## src/rtl/field_match_scan.sv

```systemverilog
// Two-stage valid/ready field scanner: splits each word into FIELD_W-bit fields, masks and
// compares them, then reports per-beat match statistics plus burst-wide accumulators.
module field_match_scan #(
  parameter int unsigned WIDTH   = 32,
  parameter int unsigned FIELD_W = 4,
  parameter int unsigned CNT_W   = 16,
  localparam int unsigned NF     = WIDTH / FIELD_W,
  localparam int unsigned CW     = $clog2(NF + 1),
  localparam int unsigned IW     = $clog2(NF)
) (
  input  logic               clk,
  input  logic               reset,
  input  logic               in_valid,
  output logic               in_ready,
  input  logic [WIDTH-1:0]   in_data,
  input  logic               in_last,
  input  logic [FIELD_W-1:0] pattern,
  input  logic [FIELD_W-1:0] mask,
  input  logic               invert,
  output logic               out_valid,
  input  logic               out_ready,
  output logic [NF-1:0]      out_mask,
  output logic               out_zero,
  output logic [CW-1:0]      out_count,
  output logic [IW-1:0]      out_first,
  output logic               out_last,
  output logic [CNT_W-1:0]   acc_count,
  output logic [CNT_W-1:0]   acc_word,
  output logic               acc_hit
);

  logic en;

  // Stage S1 state
  logic          s1_valid_q, s1_valid_d;
  logic [NF-1:0] s1_match_q, s1_match_d;
  logic          s1_last_q, s1_last_d;

  // Stage S2 / output state
  logic             out_valid_q, out_valid_d;
  logic [NF-1:0]    out_mask_q, out_mask_d;
  logic             out_zero_q, out_zero_d;
  logic [CW-1:0]    out_count_q, out_count_d;
  logic [IW-1:0]    out_first_q, out_first_d;
  logic             out_last_q, out_last_d;

  // Burst state
  logic             start_q, start_d;
  logic [CNT_W-1:0] beat_q, beat_d;
  logic [CNT_W-1:0] acc_count_q, acc_count_d;
  logic [CNT_W-1:0] acc_word_q, acc_word_d;
  logic             acc_hit_q, acc_hit_d;

  logic [NF-1:0]    match_vec;
  logic [CW-1:0]    pop;
  logic [IW-1:0]    first_idx;
  logic [CNT_W:0]   acc_sum;

  assign en       = !out_valid_q || out_ready;
  assign in_ready = en;

  always_comb begin
    match_vec = '0;
    for (int i = 0; i < int'(NF); i++) begin
      match_vec[i] = ((in_data[i*FIELD_W +: FIELD_W] & mask) == pattern) ^ invert;
    end
  end

  always_comb begin
    s1_valid_d = s1_valid_q;
    s1_match_d = s1_match_q;
    s1_last_d  = s1_last_q;
    if (en) begin
      s1_valid_d = in_valid;
      s1_match_d = match_vec;
      s1_last_d  = in_last;
    end
  end

  // Popcount and LSB-first priority encode of the S1 match vector.
  always_comb begin
    pop       = '0;
    first_idx = '0;
    for (int i = 0; i < int'(NF); i++) begin
      pop = pop + CW'(s1_match_q[i]);
    end
    for (int i = int'(NF) - 1; i >= 0; i--) begin
      if (s1_match_q[i]) first_idx = IW'(i);
    end
  end

  assign acc_sum = {1'b0, acc_count_q} + (CNT_W + 1)'(pop);

  always_comb begin
    out_valid_d = out_valid_q;
    out_mask_d  = out_mask_q;
    out_zero_d  = out_zero_q;
    out_count_d = out_count_q;
    out_first_d = out_first_q;
    out_last_d  = out_last_q;
    start_d     = start_q;
    beat_d      = beat_q;
    acc_count_d = acc_count_q;
    acc_word_d  = acc_word_q;
    acc_hit_d   = acc_hit_q;
    if (en) begin
      out_valid_d = s1_valid_q;
      // Bubbles only drop out_valid; everything else keeps the last beat's values.
      if (s1_valid_q) begin
        out_mask_d  = s1_match_q;
        out_zero_d  = (s1_match_q == '0);
        out_count_d = pop;
        out_first_d = first_idx;
        out_last_d  = s1_last_q;
        start_d     = s1_last_q;
        if (start_q) begin
          acc_count_d = CNT_W'(pop);
          beat_d      = '0;
          acc_hit_d   = (s1_match_q != '0);
          acc_word_d  = '0;
        end else begin
          acc_count_d = acc_sum[CNT_W] ? '1 : acc_sum[CNT_W-1:0];
          beat_d      = (beat_q == '1) ? beat_q : beat_q + CNT_W'(1);
          if (!acc_hit_q && (s1_match_q != '0)) begin
            acc_hit_d  = 1'b1;
            acc_word_d = beat_d;
          end
        end
      end
    end
  end

  always_ff @(posedge clk or posedge reset) begin
    if (reset) begin
      s1_valid_q  <= 1'b0;
      s1_match_q  <= '0;
      s1_last_q   <= 1'b0;
      out_valid_q <= 1'b0;
      out_mask_q  <= '0;
      out_zero_q  <= 1'b0;
      out_count_q <= '0;
      out_first_q <= '0;
      out_last_q  <= 1'b0;
      start_q     <= 1'b1;
      beat_q      <= '0;
      acc_count_q <= '0;
      acc_word_q  <= '0;
      acc_hit_q   <= 1'b0;
    end else begin
      s1_valid_q  <= s1_valid_d;
      s1_match_q  <= s1_match_d;
      s1_last_q   <= s1_last_d;
      out_valid_q <= out_valid_d;
      out_mask_q  <= out_mask_d;
      out_zero_q  <= out_zero_d;
      out_count_q <= out_count_d;
      out_first_q <= out_first_d;
      out_last_q  <= out_last_d;
      start_q     <= start_d;
      beat_q      <= beat_d;
      acc_count_q <= acc_count_d;
      acc_word_q  <= acc_word_d;
      acc_hit_q   <= acc_hit_d;
    end
  end

  assign out_valid = out_valid_q;
  assign out_mask  = out_mask_q;
  assign out_zero  = out_zero_q;
  assign out_count = out_count_q;
  assign out_first = out_first_q;
  assign out_last  = out_last_q;
  assign acc_count = acc_count_q;
  assign acc_word  = acc_word_q;
  assign acc_hit   = acc_hit_q;

endmodule

```

## config.mk

```make
export PLATFORM = asap7
export DESIGN_NAME = field_match_scan
export DESIGN_NICKNAME = d
export VERILOG_FILES = /design/src/rtl/field_match_scan.sv
export SDC_FILE = /design/constraint.sdc
export NUM_CORES = 1
export LEC_CHECK = 0
export ABC_CLOCK_PERIOD_IN_PS = 1195
export BUFFER_PORTS_ARGS = -buffer_cell BUFx2_ASAP7_75t_R
export CORE_MARGIN = 2
export CORE_UTILIZATION = 40
export CORNER = TC
export DETAILED_ROUTE_END_ITERATION = 8
export PLACE_DENSITY = 0.59
export SLEW_MARGIN = 40
export SYNTH_ARGS = -nofsm -noshare
export SYNTH_HDL_FRONTEND = slang
export SYNTH_SLANG_ARGS = --single-unit
export TNS_END_PERCENT = 100
```

## constraint.sdc

```tcl
# times in ps, capacitances in fF
create_clock -name clk -period 1195 [get_ports clk]
set_clock_uncertainty 15 [all_clocks]
set_input_delay 59.75 -clock clk [delete_from_list [all_inputs] [get_ports clk]]
set_output_delay 59.75 -clock clk [all_outputs]
set_load 1 [all_outputs]
```

Word-level counts from Yosys, hierarchy flattened
Cells that the tools add are included.

Register bits: 78. Bits in latches: 0. Memory bits (writable): 0. Memory bits (read-only): 0. Input bits: 46. Memories kept: 0.

Add/subtract/negate cells: 9. $mul: 0. Div/mod/pow operators: 0. Order comparisons: 0. Equal/unequal tests: 9. Shift-type cells: 0. Multiplexer cells: 16. Bitwise operators: 16. Reductions and logical operators: 9.

Operators with widths (count): 16-bit two-way mux (6); 4-bit AND (8); 4-bit equality test (8); 3-bit two-way mux (8); 16-bit by 4-bit adder with 17-bit output (1); 16-bit by 1-bit adder with 16-bit output, second input constant (1); 4-bit by 1-bit adder with 4-bit output (4); 16-bit equality test, second input constant (1); 8-bit zero test (1); 8-bit nonzero test (1); 1-bit bitwise XOR (8); 3-bit by 1-bit adder with 4-bit output (1); 2-bit by 1-bit adder with 3-bit output (1); 3-bit AND reduction (1); 1-bit by 1-bit adder with 2-bit output (1); 1-bit zero test (2); 1-bit two-way mux (2); 2-bit AND reduction (1); 2-bit nonzero test (1); 1-bit logical AND (1); 1-bit logical OR (1).

Logic depth before layout (Yosys ltp)
Gate-level depths: netlist (run 1).

Depth in word-level cells: 10. Depth in mapped cells: 19.

Worst setup path after synthesis (run 1)
Ideal clock, no wire load.

Kind: register to register. Start point: register s1_match_q[1]. End point: register acc_count_q[15], in the netlist acc_count[15]. Data arrival time: 685.3 ps. Required time: 1154.6 ps. Slack: 469.3 ps. Stages on the path, launching flop included: 18. Buffers on the path: 1. Clock period less this slack: 725.7 ps. Cells stage by stage: DFFASRHQNx1 FAx1 INVx1 FAx1 INVx1 FAx1 INVx1 OR3x1 AND2x2 INVx1 FAx1 INVx1 AO221x1 AO21x2 OR3x1 BUFx6f OR5x1 AOI21x1.

Word-level cells in the longest chain between the ends: 10.

RTL lines: start: declaration (line 36) `logic [NF-1:0] s1_match_q, s1_match_d;`; start signal: assignment (line 151) `s1_match_q <= s1_match_d;`; 1-bit by 1-bit adder with 2-bit output (line 85) `pop = pop + CW'(s1_match_q[i]);`; 2-bit by 1-bit adder with 3-bit output (line 85); 3-bit by 1-bit adder with 4-bit output (line 85); 4-bit by 1-bit adder with 4-bit output (4 in series) (line 85); 16-bit by 4-bit adder with 17-bit output (line 92) `assign acc_sum = {1'b0, acc_count_q} + (CNT_W + 1)'(pop);`; 16-bit two-way mux (line 122) `acc_count_d = acc_sum[CNT_W] ? '1 : acc_sum[CNT_W-1:0];`; 16-bit two-way mux (line 116) `if (start_q) begin`; end signal: assignment (line 161) `acc_count_q <= acc_count_d;`; end: declaration (line 50) `logic [CNT_W-1:0] acc_count_q, acc_count_d;`.

Every way passes these cells. A chain may end at the register's enable or synchronous reset.

Final worst setup path (run 1)
Ends and elaborated chain as after synthesis.

==> results of run 1 <==
-- sequential cells by signal (all words and copies together) (netlist names) --
register	flops
acc_count	16
out_valid	1
beat_q	16
acc_word	16
out_mask	8
out_last	1
s1_match_q	8
s1_last_q	1
s1_valid_q	1
start_q	1
out_zero	1
out_count	4
acc_hit	1
out_first	3
-- cells in the final DEF, fill, tap and decap left out, types with 2 or more instances in the layout --
master       instances
AO221x1              3
DFFASRHQNx1         78
OR5x1                2
INVx1               82
OR3x1               22
AOI21x1             11
AO22x1               7
BUFx4                9
AND4x1               4
FAx1                 6
NOR2x1              22
BUFx3                4
NAND2x1             57
AO21x1              40
AO32x1               3
BUFx10               2
OA211x2              3
AOI22x1              6
OR4x1               21
BUFx2               99
BUFx4f               2
OAI22x1             15
AND3x1              17
OAI21x1             10
OR2x2                6
XNOR2x2             50
OA21x2              28
AND2x2              15
TIEHIx1             78
-- cells by family after synthesis --
group,synth area share (%)
other,0.0583
DFF,39.4
buffers and inverters,8.24
adders and majority gates,1.81
and+or+nand+nor,20.7
xor gates and xnor gates,10.9
AOI/OAI and AO/OA,18.9
-- worst max-delay path: cells and delay by family, from the launching register on --
family / cells / cell delay (ps)
DFF: 1 / 83
adders and majority gates: 4 / 303
and+or+nand+nor: 4 / 163
AOI/OAI and AO/OA: 3 / 85
buffers and inverters: 5 / 111
-- worst min-delay path by stage --
stage	from	end	slack [ps]	cells after the start
global route	reset	beat_q[8]$_DFFE_PP0P_	2	2
floorplan	acc_word[5]$_DFFE_PP0P_	acc_word[5]$_DFFE_PP0P_	40	1
global placement	acc_word[5]$_DFFE_PP0P_	acc_word[5]$_DFFE_PP0P_	42	1
finish	reset	s1_valid_q$_DFFE_PP0P_	3	2
CTS	reset	s1_valid_q$_DFFE_PP0P_	5	2
detailed placement	acc_word[5]$_DFFE_PP0P_	acc_word[5]$_DFFE_PP0P_	42	1
-- cell usage after synthesis --
library cell / instances / area (sq um)
INVx1: 83 / 3.63
DFFASRHQNx1: 78 / 29.6
NAND2x1: 57 / 4.99
XNOR2x2: 50 / 8.02
AO21x1: 40 / 3.50
BUFx2: 30 / 2.19
OA21x2: 28 / 2.86
NOR2x1: 22 / 1.92
OR3x1: 22 / 1.92
OR4x1: 21 / 2.14
AND3x1: 17 / 1.49
AND2x2: 15 / 1.31
OAI22x1: 15 / 2.19
AOI21x1: 11 / 1.28
OAI21x1: 10 / 1.17
AO22x1: 7 / 0.919
AOI22x1: 6 / 0.875
FAx1: 6 / 1.22
OR2x2: 6 / 0.525
AND4x1: 4 / 0.408
AO221x1: 3 / 0.437
AO32x1: 3 / 0.350
OA211x2: 3 / 0.350
BUFx6f: 2 / 0.292
OR5x1: 2 / 0.233
AND5x1: 1 / 0.117
AND5x2: 1 / 0.292
AO21x2: 1 / 0.102
INVx3: 1 / 0.0729
MAJx2: 1 / 0.131
NAND3x1: 1 / 0.160
OA222x2: 1 / 0.175
TIEHIx1: 1 / 0.0437
XOR2x2: 1 / 0.160
-- metrics by stage --
step                      setup slack (ps)  hold slack, ps
final                                  416            2.76
after global routing                   380            2.26
after CTS                              416            4.94
after detailed placement               415            42.0
after global placement                 436            41.6
after floorplan                        469            39.8
-- layout make-up --
type | count | area [sq um]
Tie cell | 78 | 3.41
Timing Repair Buffer | 107 | 8.18
Sequential cell | 78 | 29.6
Inverter | 84 | 3.72
Tap cell | 100 | 2.92
Clock buffer | 12 | 1.50
Fill cell | 978 | 94.9
Multi-Input combinational cell | 355 | 39.2
Clock inverter | 3 | 0.306
-- per-layer routing --
metal,vias up,global-route usage (%),part of all wire (%)
M1,2049,-,-
M2,2888,12.8,37
M3,256,12.2,49
M4,81,3.06,9.0
M5,4,1.80,4.1
M6,0,0,0
M7,-,0,0
-- report_power, final --
| part | internal (uW) | total, uW | switching, uW |
|---|---|---|---|
| Sequential | 79.2 | 93.6 | 14.4 |
| Combinational | 68.8 | 149 | 79.7 |
| Clock | 24.8 | 52.6 | 27.8 |
==> impl_metrics.env, run 1 <==
export IMPL_die_w_um=17.7
export IMPL_wl_m2_um=590
export IMPL_max_slew_margin_rel_pct=52.8
export IMPL_ys_warn_count=1
export IMPL_ys_seq_area_share_pct=39.4
export IMPL_reg2reg_depth=16
export IMPL_rows=50
export IMPL_ant_nets=0
export IMPL_grt_pass1_vias=4914
export IMPL_cts_buffers=9
export IMPL_die_area_sq_um=313
export IMPL_avgSynthCellArea_sq_um=0.136
export IMPL_fmax_ghz=1.28
export IMPL_rsz0062_at_grt="no"
export IMPL_cts_buffer_depth=2
export IMPL_num_vias=5278
export IMPL_drive_above_1_share_pct=32.2
export IMPL_io_pins=98
export IMPL_drt_iter0_markers=76
export IMPL_setup_viol=0
export IMPL_avgViaCountPerCell=6.46
export IMPL_coreArea_sq_um=184
export IMPL_wl_m4_um=142
export IMPL_htree_num_levels=3
export IMPL_postCtsResizedCells=0
export IMPL_placed_area_sq_um=86.5
export IMPL_crit_start="s1_match_q[1]$_DFFE_PP0P_"
export IMPL_fin_crit_sh_pct=65.2
export IMPL_synthCells=550
export IMPL_hold_path_class="primary input to async pin"
export IMPL_cp_endpoint="acc_count[15]$_DFFE_PP0P_"
export IMPL_powerDensity_nw_per_um2=3320
export IMPL_die_h_um=17.7
export IMPL_cts_sinks=78
export IMPL_nets=765
export IMPL_cts_tree="done"
export IMPL_gp_congestion=0.556
export IMPL_crit_path_start_kind="register"
export IMPL_dpl_cell_count=798
export IMPL_status="finished clean"
export IMPL_cts_root_buf="BUFx4"
export IMPL_clk_latency_ps=65
export IMPL_fin_crit_ps=779
export IMPL_endpoint_kind="register"
export IMPL_crit_path_max_incr_delay_ps=113
export IMPL_portBuffers=97
export IMPL_start_util_pct=40.8
export IMPL_synth_seq_cells=78
export IMPL_wirelength_um=1580
export IMPL_cpMostUsedCell="INVx1"
export IMPL_ir_drop_mv=1.08
export IMPL_worst_slew_pin_slew_ps=151
export IMPL_grt_max_degree=50
export IMPL_path_class="register to register"
export IMPL_grt_pass1_wl_um=2530
export IMPL_power_total_uw=295
export IMPL_final_area_sq_um=88.9
export IMPL_route_detailed_drc=0
export IMPL_grt_ovfl_total=0
export IMPL_synth_cell_types=34
export IMPL_slowest_stage="FAx1"
export IMPL_reg2reg_from="s1_match_q[1]$_DFFE_PP0P_"
export IMPL_netlist_area_sq_um=75.0
export IMPL_clk_pin_slew_ps=25
export IMPL_leakage_uw=0.0612
export IMPL_critPathArrivalTime_ps=812
export IMPL_crit_chain="FAx1 > INVx1 > FAx1 > INVx1 > FAx1 > INVx1 > OR3x1 > AND2x2 > INVx1 > FAx1 > INVx1 > AO221x1 > AO21x2 > OR3x1 > OR5x1 > AOI21x1"
export IMPL_dr_pass1_iters=4
export IMPL_layout_cells_non_filler=817
export IMPL_hold_viol=0
export IMPL_final_max_slew_violation_count=0
export IMPL_fin_tns_setup_ps=0
export IMPL_dp_hpwl_um=1210
export IMPL_wire_per_inst_um=1.93
export IMPL_postCtsSetupBuffers=0
export IMPL_grt_usage_pct=6.11
export IMPL_r2r_slack_ps=416
export IMPL_areaGrowthSynthToFinish_pct=18.4
export IMPL_cts_hold_buf=2
export IMPL_diodes=0
export IMPL_worstPathRequired_ps=1227
export IMPL_maxCapViolCount=0
export IMPL_m3WireLength_um=782
export IMPL_cp_max_fo=7
export IMPL_r2r_end="acc_count[15]$_DFFE_PP0P_"
export IMPL_fin_util_pct=48.4
Power figures use the tool's default switching activity.
==> run 2, diff against run 1 <==
--- a/config.mk
+++ b/config.mk
@@ -5,13 +5,13 @@
 export SDC_FILE = /design/constraint.sdc
 export NUM_CORES = 1
 export LEC_CHECK = 0
-export ABC_CLOCK_PERIOD_IN_PS = 1195
+export ABC_CLOCK_PERIOD_IN_PS = 662
 export BUFFER_PORTS_ARGS = -buffer_cell BUFx2_ASAP7_75t_R
 export CORE_MARGIN = 2
 export CORE_UTILIZATION = 40
 export CORNER = TC
 export DETAILED_ROUTE_END_ITERATION = 8
-export PLACE_DENSITY = 0.59
+export PLACE_DENSITY = 0.61
 export SLEW_MARGIN = 40
 export SYNTH_ARGS = -nofsm -noshare
 export SYNTH_HDL_FRONTEND = slang
==> constraint.sdc (replaced) <==
# times in ps, capacitances in fF
create_clock -name clk -period 662 [get_ports clk]
set_clock_uncertainty 15 [all_clocks]
set_input_delay 33.1 -clock clk [delete_from_list [all_inputs] [get_ports clk]]
set_output_delay 33.1 -clock clk [all_outputs]
set_load 1 [all_outputs]
==> impl_metrics.env, run 2 (synthesis results as in run 1) <==
export IMPL_critPathArrivalTime_ps=719
export IMPL_fin_ws_ps=-12.7
export IMPL_fin_crit_sh_pct=102
export IMPL_violations="negative setup slack"
export IMPL_cts_tree="done"
export IMPL_worstPathRequired_ps=706
export IMPL_ant_nets=0
export IMPL_wire_per_inst_um=1.92
export IMPL_fill_cells=1009
export IMPL_die_w_um=17.7
export IMPL_portBuffers=97
export IMPL_fin_crit_ps=675
export IMPL_fmax_ghz=1.48
export IMPL_num_vias=5500
export IMPL_maxCapViolCount=0
export IMPL_gp_congestion=0.541
export IMPL_rsz0062_at_grt="yes"
export IMPL_fin_tns_setup_ps=-52.7
export IMPL_final_max_slew_violation_count=0
export IMPL_postCtsResizedCells=0
export IMPL_max_slew_margin_rel_pct=58.9
export IMPL_grt_max_degree=47
export IMPL_htree_num_levels=3
export IMPL_clk_latency_ps=65
export IMPL_cts_buffer_depth=2
export IMPL_areaGrowthSynthToFinish_pct=21.8
export IMPL_coreArea_sq_um=184
export IMPL_nets=792
export IMPL_dr_pass1_iters=4
export IMPL_cp_max_fo=6
export IMPL_cts_root_buf="BUFx4"
export IMPL_drive_above_1_share_pct=35.0
export IMPL_final_area_sq_um=91.4
export IMPL_rows=50
export IMPL_worst_slew_pin_slew_ps=132
export IMPL_crit_chain="FAx1 > INVx1 > FAx1 > INVx1 > FAx1 > FAx1 > BUFx3 > OR3x1 > AND2x2 > INVx2 > FAx1 > INVx1 > AO221x1 > AO21x2 > OR3x1 > BUFx3 > AO21x1 > AO32x1"
export IMPL_setup_viol=6
export IMPL_cts_sinks=78
export IMPL_hold_viol=0
export IMPL_ir_drop_mv=2.14
export IMPL_leakage_uw=0.0644
export IMPL_slowest_stage="DFFASRHQNx1"
export IMPL_cpMostUsedCell="FAx1"
export IMPL_die_area_sq_um=313
export IMPL_wirelength_um=1630
export IMPL_layout_common_cells="105 x BUFx2, 81 x INVx1, 78 x DFFASRHQNx1, 78 x TIEHIx1, 57 x NAND2x1"
export IMPL_final_common_cell="BUFx2"
export IMPL_status="complete, but fails checks"
export IMPL_placed_area_sq_um=88.0
export IMPL_dp_hpwl_um=1240
export IMPL_grt_ovfl_total=0
export IMPL_crit_path_start_kind="register"
export IMPL_diodes=0
export IMPL_grt_pass1_wl_um=2590
export IMPL_drt_iter0_markers=94
export IMPL_route_detailed_drc=0
export IMPL_grt_usage_pct=6.23
export IMPL_die_h_um=17.7
export IMPL_grt_pass1_vias=5259
export IMPL_crit_path_max_incr_delay_ps=73
export IMPL_avgViaCountPerCell=6.51
export IMPL_cts_buffers=9
export IMPL_io_pins=98
export IMPL_clk_pin_slew_ps=25
export IMPL_hold_path_class="primary input to register"
export IMPL_start_util_pct=40.8
export IMPL_path_class="register to register"
export IMPL_powerDensity_nw_per_um2=6260
export IMPL_endpoint_kind="register"
run 2: cell types whose count changed in the layout (fill, tap and decap cells not counted), moves of 2 or more:
cell,previous run,this run
BUFx3,4,24
BUFx6f,1,4
BUFx4f,2,0
BUFx8,1,3
BUFx2,99,105
run 2: per-layer routing:
metal / global-route usage [%] / up-vias / wire (um)
M7: 0 / - / 0
M1: - / 2103 / -
M3: 12.6 / 281 / 807
M4: 2.42 / 83 / 134
M2: 13.1 / 3031 / 602
M5: 2.34 / 2 / 80
M6: 0 / 0 / 0
run 2: critical path, delay by kind of cell (launching register included):
| kind | cells | cell delay, ps |
|---|---|---|
| adder cells (fa/ha/maj) | 5 | 253 |
| buffers and inverters | 6 | 128 |
| AO/OA/AOI/OAI | 4 | 119 |
| AND/OR/NAND/NOR | 3 | 81 |
| flip-flops | 1 | 73 |
run 2: area by class of cell:
cell class | instances | area [sq um] | share of cell area, %
Clock buffer | 13 | 1.65 | 1.80
Multi-Input combinational cell | 355 | 39.3 | 43.0
Tap cell | 100 | 2.92 | 3.19
Inverter | 84 | 3.73 | 4.08
Clock inverter | 3 | 0.292 | 0.319
Timing Repair Buffer | 134 | 10.5 | 11.5
Sequential cell | 78 | 29.6 | 32.4
Tie cell | 78 | 3.41 | 3.73
run 2: metrics by stage:
stage	hold WS [ps]	setup WS, ps	total power (uW)	std cells	util, %
floorplan	26.0	-57.6	394	627	-
global placement	41.6	-25.4	461	810	47.7
detailed placement	42.3	-42.5	466	813	47.9
CTS	2.70	-13.4	572	838	49.3
global route	0.545	-34.4	599	845	49.7
finish	5.93	-12.7	572	845	49.7
run 2: worst paths after layout:
kind                       slack (ps)                       from  depth (start not counted)                         to
setup / recovery                  -13  s1_match_q[0]$_DFFE_PP0P_                         18  acc_count[12]$_DFFE_PP0P_
hold / removal                      6                   in_valid                          4     s1_valid_q$_DFFE_PP0P_
setup reg to reg                  -13  s1_match_q[0]$_DFFE_PP0P_                         18  acc_count[12]$_DFFE_PP0P_
hold reg to reg                    40    acc_word[2]$_DFFE_PP0P_                          1    acc_word[2]$_DFFE_PP0P_
max in group asynchronous         453                      reset                          7        start_q$_DFFE_PP1P_
min in group asynchronous          10                      reset                          5      out_valid$_DFFE_PP0P_
run 2: timing repair:
item / 4_1_cts / 5_1_grt
setup buffers: 3 / 3
endpoints found under the hold margin: 41 / 12
cloned: 0 / 0
endpoints found under the setup margin: 15 / 16
pin swaps: 3 / 7
hold buffers: 6 / 2
run 2: report_power, final:
| part | internal [uW] | switching (uW) | total [uW] |
|---|---|---|---|
| clock network | 48.4 | 50.9 | 99.3 |
| registers | 143 | 24.7 | 168 |
| logic | 152 | 153 | 305 |
==> run 3, diff against run 2 <==
--- a/config.mk
+++ b/config.mk
@@ -7,9 +7,11 @@
 export LEC_CHECK = 0
 export ABC_CLOCK_PERIOD_IN_PS = 662
 export BUFFER_PORTS_ARGS = -buffer_cell BUFx2_ASAP7_75t_R
+export CAP_MARGIN = 20
 export CORE_MARGIN = 2
 export CORE_UTILIZATION = 40
 export CORNER = TC
+export CTS_BUF_LIST = BUFx4_ASAP7_75t_R
 export DETAILED_ROUTE_END_ITERATION = 8
 export PLACE_DENSITY = 0.61
 export SLEW_MARGIN = 40
==> impl_metrics.env, run 3 (synthesis results as in run 1) <==
export IMPL_nets=792
export IMPL_wl_m2_um=604
export IMPL_portBuffers=97
export IMPL_cts_buffer_depth=2
export IMPL_fin_crit_ps=673
export IMPL_worstPathRequired_ps=706
export IMPL_crit_path_start_kind="register"
export IMPL_num_vias=5480
export IMPL_io_pins=98
export IMPL_cts_sinks=78
export IMPL_max_slew_margin_rel_pct=58.9
export IMPL_path_class="register to register"
export IMPL_postCtsResizedCells=0
export IMPL_clk_pin_slew_ps=26
export IMPL_rsz0062_at_grt="yes"
export IMPL_violations="negative setup slack"
export IMPL_layout_common_cells="105 x BUFx2, 81 x INVx1, 78 x DFFASRHQNx1, 78 x TIEHIx1, 57 x NAND2x1"
export IMPL_drt_iter0_markers=97
export IMPL_grt_usage_pct=6.20
export IMPL_clk_latency_ps=66
export IMPL_die_area_sq_um=313
export IMPL_fmax_ghz=1.49
export IMPL_final_common_cell="BUFx2"
export IMPL_drive_above_1_share_pct=35.0
export IMPL_grt_max_degree=47
export IMPL_cts_root_buf="BUFx4"
export IMPL_setup_viol=6
export IMPL_layout_cells_non_filler=845
export IMPL_endpoint_kind="register"
export IMPL_maxCapViolCount=0
export IMPL_die_w_um=17.7
export IMPL_p_seq_share_pct=30.3
export IMPL_grt_ovfl_total=0
export IMPL_avgViaCountPerCell=6.49
export IMPL_ir_drop_mv=2.17
export IMPL_rows=50
export IMPL_ant_nets=0
export IMPL_wire_per_inst_um=1.92
export IMPL_htree_num_levels=3
export IMPL_hold_ws_ps=5.54
export IMPL_gp_congestion=0.541
export IMPL_hold_path_class="primary input to register"
export IMPL_clkPwrFrac_pct=14.5
export IMPL_route_detailed_drc=0
export IMPL_cts_buffers=9
export IMPL_p_switching_uw=229
export IMPL_m3WireLength_um=804
export IMPL_worst_slew_pin_slew_ps=132
export IMPL_pwr_share_comb_pct=55.2
export IMPL_critPathArrivalTime_ps=717
export IMPL_cp_max_fo=6
export IMPL_intPower_uw=324
export IMPL_final_max_slew_violation_count=0
export IMPL_fin_ws_ps=-10.7
export IMPL_grt_pass1_wl_um=2590
export IMPL_wl_m4_um=135
export IMPL_leakage_uw=0.0636
export IMPL_dpl_cell_count=813
export IMPL_start_util_pct=40.8
export IMPL_swShare_pct=41.4
export IMPL_hold_viol=0
export IMPL_grt_pass1_vias=5253
export IMPL_wirelength_um=1620
export IMPL_dp_hpwl_um=1240
export IMPL_cts_tree="done"
export IMPL_fin_crit_sh_pct=102
export IMPL_dr_pass1_iters=4
export IMPL_status="complete, but fails checks"
export IMPL_diodes=0
export IMPL_powerDensity_nw_per_um2=6080
export IMPL_die_h_um=17.7
export IMPL_areaGrowthSynthToFinish_pct=21.1
export IMPL_power_total_uw=553
export IMPL_coreArea_sq_um=184
-- run 3: cell count changes in the layout (fill, tap and decap cells not counted) --
| cell | change |
|---|---|
| BUFx10 | -1 |
| INVx2 | +4 |
| BUFx8 | -3 |
-- run 3: power by group through the flow --
stage                     Sequential, uW  Clock [uW]  Combinational, uW
final                                168        80.2                305
after detailed placement             171           0                295
after global placement               171           0                290
after global routing                 170        86.5                323
after CTS                            168        82.0                303
after floorplan                      166           0                228
-- run 3: area by class of cell --
class	count	area (sq um)
timing repair buffer	134	10.5
tie	78	3.41
inverter	84	3.73
clock inverter	7	0.525
clock buffer	9	0.919
sequential	78	29.6
multi-input combinational	355	39.3
fill	1009	92.8
tap	100	2.92
-- run 3: critical path: stages, from the launching register on --
cell and delay (ps):
DFFASRHQNx1 73, FAx1 69, INVx1 18, FAx1 57, INVx1 21, FAx1 32
FAx1 67, BUFx3 28, OR3x1 18, AND2x2 23, INVx2 10, FAx1 26
INVx1 23, AO221x1 36, AO21x2 32, OR3x1 40, BUFx3 27, AO21x1 21
AO32x1 29
-- run 3: metal layers --
layer	track usage, %	share of wire, %	vias to the layer above
M7	0	0	-
M6	0	0	0
M5	2.23	4.9	2
M4	2.40	8.3	80
M3	12.6	50	291
M2	13.1	37	3004
M1	-	-	2103
-- run 3: path summary, 6_finish.rpt --
check | endpoint | cells after the start | startpoint | slack, ps
max in group asynchronous | start_q$_DFFE_PP1P_ | 7 | reset | 453
worst max-delay path | acc_count[12]$_DFFE_PP0P_ | 18 | s1_match_q[0]$_DFFE_PP0P_ | -11
worst min-delay path | s1_valid_q$_DFFE_PP0P_ | 4 | in_valid | 6
min in group asynchronous | out_valid$_DFFE_PP0P_ | 5 | reset | 9
worst max register to register | acc_count[12]$_DFFE_PP0P_ | 18 | s1_match_q[0]$_DFFE_PP0P_ | -11
worst min register to register | acc_word[2]$_DFFE_PP0P_ | 1 | acc_word[2]$_DFFE_PP0P_ | 40
-- run 3: metrics by stage --
| stage | utilization (%) | cell area, sq um | setup TNS, ps | worst slack [ps] |
|---|---|---|---|---|
| 6_report | 49.5 | 90.9 | -39.6 | -10.7 |
| 5_1_grt | 49.5 | 90.9 | -291 | -34.4 |
| 4_1_cts | 49.1 | 90.1 | -53.3 | -13.4 |
| 3_5_place_dp | 47.9 | 88.0 | -367 | -42.5 |
| 3_3_place_gp | 47.7 | 87.5 | -134 | -25.4 |
| 2_1_floorplan | - | 78.5 | -409 | -57.6 |
-- run 3: repair_timing --
| action | 4_1_cts | 5_1_grt |
|---|---|---|
| hold buffers | 6 | 2 |
| setup buffers | 3 | 3 |
| hold endpoints to repair | 41 | 12 |
| endpoints found under the setup margin | 15 | 16 |
| pin swaps | 3 | 7 |
